`config.mk`:
```
export PLATFORM = asap7
export DESIGN_NAME = dynamic_output_rr_para
export DESIGN_NICKNAME = d
export VERILOG_FILES = /design/src/rtl/dynamic_output_rr_para.sv
export SDC_FILE = /design/constraint.sdc
export NUM_CORES = 1
export LEC_CHECK = 0
export BUFFER_PORTS_ARGS = -buffer_cell BUFx3_ASAP7_75t_R
export CELL_PAD_IN_SITES_DETAIL_PLACEMENT = 0
export CELL_PAD_IN_SITES_GLOBAL_PLACEMENT = 1
export CORE_ASPECT_RATIO = 1.75
export CORE_MARGIN = 1.5
export CORE_UTILIZATION = 37
export CORNER = BC
export CTS_BUF_LIST = BUFx4_ASAP7_75t_R
export DETAILED_ROUTE_END_ITERATION = 10
export PLACE_DENSITY_LB_ADDON = 0.1
export SETUP_SLACK_MARGIN = 15.0
export SYNTH_ARGS = -nofsm -noshare
export SYNTH_HDL_FRONTEND = slang
export SYNTH_SLANG_ARGS = --single-unit
export TNS_END_PERCENT = 10
```
`constraint.sdc`:
```
# times in ps, capacitances in fF
create_clock -name clk -period 1310 [get_ports clk]
set_clock_uncertainty 20 [all_clocks]
set_input_delay 262 -clock clk [delete_from_list [all_inputs] [get_ports clk]]
set_output_delay 262 -clock clk [all_outputs]
set_load 5 [all_outputs]
```
`src/rtl/dynamic_output_rr_para.sv`:
```
// Round-robin wormhole output port: NUM_IN channels onto one credited link, with a registered output stage.
// Optional perf counters are built when DYNAMIC_OUTPUT_PERF_CNT_EN is defined.
module dynamic_output_rr_para #(
  parameter int unsigned NUM_IN       = 5,
  parameter int unsigned DATA_WIDTH   = 64,
  parameter int unsigned CREDITS      = 4,
  parameter int unsigned KILL_HEADERS = 0,
  parameter int unsigned LEN_LSB      = 22,
  parameter int unsigned LEN_W        = 8
) (
  input  logic                         clk,
  input  logic                         reset,
  input  logic [NUM_IN-1:0]            route_req_in,
  input  logic [NUM_IN-1:0]            tail_in,
  input  logic [NUM_IN-1:0]            valid_in,
  input  logic [NUM_IN*DATA_WIDTH-1:0] data_in,
  input  logic                         yummy_in,
  output logic [NUM_IN-1:0]            thanks_out,
  output logic                         valid_out,
  output logic [DATA_WIDTH-1:0]        data_out,
  output logic                         popped_zero_len_mesg_out,
  output logic                         ec_wants_to_send_but_cannot,
  output logic [15:0]                  perf_flits_out,
  output logic [15:0]                  perf_stall_out
);

  localparam int unsigned CUR_W  = (NUM_IN > 1) ? $clog2(NUM_IN) : 1;
  localparam int unsigned CRED_W = $clog2(CREDITS + 1);

  typedef enum logic {S_IDLE, S_LOCKED} state_t;

  state_t              r_state;
  state_t              w_state_nxt;
  logic [CUR_W-1:0]    r_cur;
  logic [CUR_W-1:0]    w_cur_nxt;
  logic [CUR_W-1:0]    r_rr_ptr;
  logic [CUR_W-1:0]    w_rr_nxt;
  logic [CRED_W-1:0]   r_credit_cnt;
  logic                r_valid_out;
  logic [DATA_WIDTH-1:0] r_data_out;

  logic [NUM_IN-1:0]   w_cand;
  logic                w_any_cand;
  logic [CUR_W-1:0]    w_winner;
  logic [CUR_W-1:0]    w_cur;
  logic [CUR_W-1:0]    w_cur_inc;
  logic                w_granted;
  logic                w_cur_valid;
  logic                w_cur_tail;
  logic [DATA_WIDTH-1:0] w_cur_flit;
  logic                w_kill;
  logic                w_send;
  logic                w_fwd;
  logic                w_ec;
  logic                w_len_zero;

  assign w_cand = route_req_in & valid_in;

  // First candidate at or after rr_ptr, wrapping; scanning downward lets the nearest one win.
  always_comb begin
    int v_idx;
    w_any_cand = 1'b0;
    w_winner   = '0;
    v_idx      = 0;
    for (int k = int'(NUM_IN) - 1; k >= 0; k--) begin
      v_idx = int'(r_rr_ptr) + k;
      if (v_idx >= int'(NUM_IN)) v_idx = v_idx - int'(NUM_IN);
      if (w_cand[CUR_W'(v_idx)]) begin
        w_any_cand = 1'b1;
        w_winner   = CUR_W'(v_idx);
      end
    end
  end

  assign w_cur       = (r_state == S_IDLE) ? w_winner : r_cur;
  assign w_granted   = (r_state == S_IDLE) ? w_any_cand : 1'b1;
  assign w_cur_valid = valid_in[w_cur];
  assign w_cur_tail  = tail_in[w_cur];
  assign w_cur_inc   = (w_cur == CUR_W'(NUM_IN - 1)) ? '0 : w_cur + CUR_W'(1);

  always_comb begin
    w_cur_flit = '0;
    for (int i = 0; i < int'(NUM_IN); i++) begin
      if (w_cur == CUR_W'(i)) w_cur_flit = data_in[i*DATA_WIDTH +: DATA_WIDTH];
    end
  end

  // A head still owed after a credit stall only exists when killing is off, so IDLE marks every head.
  assign w_kill     = (KILL_HEADERS != 0) && (r_state == S_IDLE) && w_any_cand;
  assign w_send     = w_granted && w_cur_valid && ((r_credit_cnt != '0) || w_kill);
  assign w_fwd      = w_send && !w_kill;
  assign w_ec       = w_granted && w_cur_valid && (r_credit_cnt == '0) && !w_kill;
  assign w_len_zero = (w_cur_flit[LEN_LSB +: LEN_W] == '0);

  // Next-state logic for the grant lock and round-robin pointer.
  always_comb begin
    w_state_nxt = r_state;
    w_cur_nxt   = r_cur;
    w_rr_nxt    = r_rr_ptr;
    case (r_state)
      S_IDLE: begin
        if (w_any_cand) begin
          w_cur_nxt = w_winner;
          if (w_send && w_cur_tail) w_rr_nxt = w_cur_inc;
          else                      w_state_nxt = S_LOCKED;
        end
      end
      S_LOCKED: begin
        if (w_send && w_cur_tail) begin
          w_state_nxt = S_IDLE;
          w_rr_nxt    = w_cur_inc;
        end
      end
      default: w_state_nxt = S_IDLE;
    endcase
  end

  always_ff @(posedge clk) begin
    if (!reset) begin
      r_state  <= S_IDLE;
      r_cur    <= '0;
      r_rr_ptr <= '0;
    end else begin
      r_state  <= w_state_nxt;
      r_cur    <= w_cur_nxt;
      r_rr_ptr <= w_rr_nxt;
    end
  end

  // Credit counter: simultaneous send and return cancel; returns at full count are dropped.
  always_ff @(posedge clk) begin
    if (!reset) begin
      r_credit_cnt <= CRED_W'(CREDITS);
    end else if (w_fwd && !yummy_in) begin
      r_credit_cnt <= r_credit_cnt - CRED_W'(1);
    end else if (!w_fwd && yummy_in && (r_credit_cnt != CRED_W'(CREDITS))) begin
      r_credit_cnt <= r_credit_cnt + CRED_W'(1);
    end
    if (reset && yummy_in && !w_fwd) begin
      assert (r_credit_cnt != CRED_W'(CREDITS))
        else $error("dynamic_output_rr_para: credit returned while credit count is full");
    end
  end

  always_ff @(posedge clk) begin
    if (!reset) begin
      r_valid_out <= 1'b0;
      r_data_out  <= '0;
    end else begin
      r_valid_out <= w_fwd;
      if (w_fwd) r_data_out <= w_cur_flit;
    end
  end

  assign thanks_out                  = (reset && w_send) ? (NUM_IN'(1) << w_cur) : '0;
  assign popped_zero_len_mesg_out    = reset && w_send && w_kill && w_len_zero;
  assign ec_wants_to_send_but_cannot = reset && w_ec;
  assign valid_out                   = r_valid_out;
  assign data_out                    = r_data_out;

`ifdef DYNAMIC_OUTPUT_PERF_CNT_EN
  logic [15:0] r_perf_flits;
  logic [15:0] r_perf_stall;

  // Saturating event counters.
  always_ff @(posedge clk) begin
    if (!reset) begin
      r_perf_flits <= '0;
      r_perf_stall <= '0;
    end else begin
      if (w_fwd && (r_perf_flits != 16'hFFFF)) r_perf_flits <= r_perf_flits + 16'd1;
      if (w_ec && (r_perf_stall != 16'hFFFF))  r_perf_stall <= r_perf_stall + 16'd1;
    end
  end

  assign perf_flits_out = r_perf_flits;
  assign perf_stall_out = r_perf_stall;
`else
  assign perf_flits_out = '0;
  assign perf_stall_out = '0;
`endif

endmodule

```
=== Word-level counts from Yosys, hierarchy flattened ===
Index checks and enable logic that the tools add are counted.

* Input port bits: 338
* Register bits: 75

* Multiplexer cells: 51
* $lt $le $gt $ge: 11
* Equal/unequal tests: 6
* Reductions and logical operators: 16
* Bitwise gates (word level): 2
* Shifts and indexed selects: 1
* Add/sub/neg operators: 12

{| class="wikitable"
|+ Operator list
! kind !! number
|-
| $mux W64 || 5
|-
| $mux W3 || 16
|-
| $lt A3 B5 Y1 const B || 5
|-
| $bmux W1 S3 || 7
|-
| $mux W1 || 20
|-
| $ge A4 B3 Y1 const B || 4
|-
| $sub A3 B3 Y3 const B || 5
|-
| $logic_and A1 B1 Y1 || 9
|-
| $add A3 B2 Y4 const B || 2
|-
| $add A3 B1 Y3 const B || 2
|-
| $eq A3 B2 Y1 const B || 2
|-
| $logic_not A3 Y1 || 2
|-
| $pmux W3 S2 || 1
|-
| $and A5 B5 Y5 || 1
|-
| $mux W5 || 1
|-
| $shl A1 B3 Y5 const A || 1
|-
| $add A3 B1 Y4 const B || 1
|-
| $add A3 B3 Y4 const B || 1
|-
| $lt A3 B4 Y1 const B || 1
|-
| $eq A3 B1 Y1 const B || 1
|-
| $eq A3 B3 Y1 const B || 1
|-
| $ge A3 B3 Y1 const B || 1
|-
| $ne A3 B3 Y1 const B || 1
|-
| $reduce_bool A3 Y1 || 1
|-
| other kinds (7) || 8
|}

=== Depth between registers and ports, before layout ===
* Depth after elaboration: 21
* Mapped depth: 16

=== Worst setup path after synthesis ===
OpenSTA, ideal clock, no wires.

* Path kind: in2out
* From: input valid_in[0]
* To: output thanks_out[0]
* Required time: 1028.0 ps
* Stages on the path: 13
* Arrival: 543.5 ps
* Path slack: 484.5 ps
* Cell sequence: NAND2x1 -> AOI211x1 -> OA211x2 -> OR3x1 -> BUFx3 -> AO211x2 -> AO21x1 -> AND2x4 -> OR5x1 -> NAND2x2 -> BUFx4f -> AND2x4 -> AND3x1

* Cells in the longest elaborated chain, start to end: 16
* Elaborated cells between the ends (all ways): 35

{| class="wikitable"
|+ RTL lines
! element !! RTL line !! text
|-
| from (decl) || 15 || <nowiki>input logic [NUM_IN-1:0] valid_in,</nowiki>
|-
| $and A5 B5 Y5 || 57 || <nowiki>assign w_cand = route_req_in & valid_in;</nowiki>
|-
| $bmux W1 S3 || 68 || <nowiki>if (w_cand[CUR_W'(v_idx)]) begin</nowiki>
|-
| $mux W1 (implied by the code) (2 in series) || 68 ||
|-
| $mux W3 (5 in series) || 68 ||
|-
| $mux W3 || 75 || <nowiki>assign w_cur = (r_state == S_IDLE) ? w_winner : r_cur;</nowiki>
|-
| $bmux W1 S3 || 77 || <nowiki>assign w_cur_valid = valid_in[w_cur];</nowiki>
|-
| $mux W1 (implied by the code) || 77 ||
|-
| $logic_and A1 B1 Y1 (2 in series) || 90 || <nowiki>assign w_send = w_granted && w_cur_valid && ((r_credit_cnt != '0) || w_kill);</nowiki>
|-
| $logic_and A1 B1 Y1 || - ||
|-
| $mux W5 * || 155 || <nowiki>assign thanks_out = (reset && w_send) ? (NUM_IN'(1) << w_cur) : '0;</nowiki>
|-
| to (decl) || 18 || <nowiki>output logic [NUM_IN-1:0] thanks_out,</nowiki>
|}

Every way passes the cells marked *; elsewhere a longest branch is shown, timed or not. The select of a mux whose other input is x is not followed.

=== Final worst setup path ===
* From: input valid_in[0]
* To: output thanks_out[3]

Same word-level chain as after synthesis.

==> impl_summary.txt <==
----------------------------------------------------
[Clock tree]
  Clock-pin slew reported for the worst setup and hold paths after clock tree synthesis ... 19 ps
  Largest buffer count on any clock path ... 2
  Clock latency of the later-clocked register in the worst-skew pair ... between 40 and 50 ps
  Clock tree sinks ... 75
  Root buffer cell ... BUFx4
  TritonCTS buffer count ... 9
  Post-cts resize count ... 0
  TritonCTS clock tree ... done
  Level count of the clock H-tree ... 3
  Post-CTS setup repair buffer count ... 0
  CTS hold repair buffers ... 0

[Floorplanning]
  Height of the die ... 25.3 µm
  Die Span X ... 15.7 µm
  Std cell rows ... 82
  Top-level I/O count ... 442
  Die area ... around 400 µm²
  CORE AREA ... about 280 µm²
  Initial Utilization ... 37.4%

[Setup path]
  Type of the worst setup path ... input port to output pin
  Most frequent CP cell ... BUFx3
  CP Cell Sequence ... BUFx3 -> NAND2x1 -> AOI211x1 -> OA211x2 -> OR3x1 -> AO211x2 -> AO21x1 -> AND2x4 -> OR5x1 -> NAND2x2 -> BUFx3 -> AND3x1 -> BUFx3
  Required time of the critical path ... 1028 ps
  Number of cells on the critical path ... 13
  Worst endpoint data arrival time ... 651 ps
  Delay-heaviest family, CP ... simple AND/OR/NAND/NOR gates
  Depth of the worst register-to-register path ... 12
  Max incr delay on CP ... between 50 and 60 ps
  Library cell contributing the largest single delay on the critical path ... NAND2x2
  Worst path buffer plus inverter count ... 3
  Startpoint type of the worst setup path ... input port
  Critical-path maximum fanout ... 45
  Nature of the critical path endpoint ... output pin

[Yosys]
  Predominant post-synthesis flop cell ... DFFHQNx1
  Yosys cell types ... 43
  Post-synthesis cell area ... between 100 and 150 µm²
  Number of synthesized register bits ... 75
  Async set or reset register ratio after synthesis ... 0%
  Total of warnings raised by yosys ... 1
  Part of the Yosys area used for sequential elements ... 20.8%
  Mean area per synthesized cell ... 0.114 µm²
  Syn Inst Count ... 920

[Cells and area]
  Final Net Count ... 1,591
  Fraction of final layout cells sized beyond drive strength 1 ... roughly 55%
  Area growth from synthesis to layout ... 33.0%
  Antenna cells ... 0
  Top library cells by usage in the layout, fill and taps aside ... BUFx3, OA21x2, AO21x1
  Util after Layout ... 49.7%
  Commonest non-fill, non-tap cell in the layout ... BUFx3

[Min path]
  Instance count along the most critical hold path ... 3
  Hold/Removal Path Class ... register to register

[STA]
  RSZ-0062 raised after global routing ... false
  Max Transition Viols Final ... 0
  Final count of hold timing violations ... 0
  Maximum frequency from static timing analysis ... around 1.1 GHz
  Slew at the pin closest to its max-slew limit ... 240 ps
  Share of the cycle needed by the critical path after routing ... 71.2%
  Final hold slack ... ~38 ps
  Post-route minimum period ... 933 ps
  Total of endpoints with negative setup slack in the final report ... 0
  Post-Route Setup TNS ... 0 ps
  Worst slew margin relative to its limit ... 25.1%

[Global route]
  Global-route total usage across every layer ... approximately 12%
  Maximum number of pins on one net before global-route repair ... between 80 and 90
  Congestion Overflow GR ... 0
  First-pass GRT wire length ... between 5000 and 6000 µm
  Vias in the first global route ... 9,955

[Place]
  HPWL after DPL ... 3300 µm
  GPL Wtd Cong ... 0.594
  Input/output buffers ... ~410

[Route]
  Number of search-and-repair iterations in the first detailed-routing pass ... 4
  1st-iter DRT viols ... 218
  Drt via density ... roughly 7.6
  Average routed wire per standard cell ... approximately 3 µm
  Post-Route WL ... 4230 µm
  Final routed DRC violation total ... 0
  Via count ... 10,800
  Antenna violation net count after detailed routing ... 0

[Run status]
  Outcome ... finished, final reports clean

[Flow run]
  Number of max-capacitance violations reported ... 0

----------------------------------------------------
-- flip-flops by register name, summed over array words and instances, names as in the netlist --
signal        cells
valid_out         1
r_credit_cnt      3
r_rr_ptr          3
r_state           1
data_out         64
r_cur             3
-- per-layer routing --
layer	up-vias	wire length [µm]	track usage, %
M7	-	0	0
M6	0	0	0
M5	0	333	6.02
M4	257	590	6.31
M3	868	1930	24.0
M2	5607	1380	23.6
M1	4037	-	-
-- area by class of cell --
type                       instances  area [µm²]
sequential                        75        21.9
inverter                          80        3.54
tap                              164        4.78
multi-input combinational        639        69.9
clock inverter                     7       0.846
timing repair buffer             415        36.3
tie                               33        1.44
clock buffer                       9       0.919
fill                            1601         141
-- final timing paths --
kind / startpoint / end / slack [ps]
worst min-delay path: data_out[62]$_SDFFE_PN0P_ / data_out[62]$_SDFFE_PN0P_ / 38
worst min register to register: data_out[62]$_SDFFE_PN0P_ / data_out[62]$_SDFFE_PN0P_ / 38
worst max-delay path: valid_in[0] / thanks_out[3] / 377
worst max register to register: r_rr_ptr[0]$_SDFFE_PN0P_ / data_out[63]$_SDFFE_PN0P_ / 742
-- worst register-to-register path: cells and delay by family (launching register included) --
family	cells	stage delay, ps
xor gates and xnor gates	1	64
and+or+nand+nor	4	143
buffers and inverters	1	42
DFF	1	103
AOI/OAI and AO/OA	6	189
-- cells in the mapped netlist (all sizes together) (3+ instances only) --
cell	count	area (µm²)
OR3	11	0.962
BUF	125	9.62
AND3	90	7.87
AO222	41	7.17
OA211	16	1.87
AND2	29	2.65
NAND2	26	2.39
INV	80	3.54
AO32	7	0.816
OA31	4	0.875
OA21	139	14.2
AO31	6	1.40
AO21	113	9.89
AND4	8	0.816
NOR2	9	0.787
DFFHQN	75	21.9
XNOR2	3	0.496
OAI21	5	0.583
AO22	89	11.7
AOI21	8	0.933
OR2	11	0.962
OR4	4	0.408
-- logic make-up (layout without fill, tap and decap cells) --
family,count (synthesis),after routing,synth area share [%]
compound gates,440,440,49.0
simple gates,193,193,16.7
buf+inv,205,511,12.5
fa+ha+maj,2,2,0.250
xor+xnor,4,4,0.625
flops,75,75,20.8
other cells,1,33,0.0417
-- metrics by stage --
stage / setup WS (ps) / instance area, µm² / std cells
floorplan: 485 / 106 / 952
global placement: 374 / 138 / 1406
detailed placement: 373 / 138 / 1406
CTS: 372 / 140 / 1422
global route: 359 / 140 / 1422
finish: 377 / 140 / 1422
Power is not shown: default switching activity piles up to over one toggle a cycle in this logic, so the estimate is an artifact.
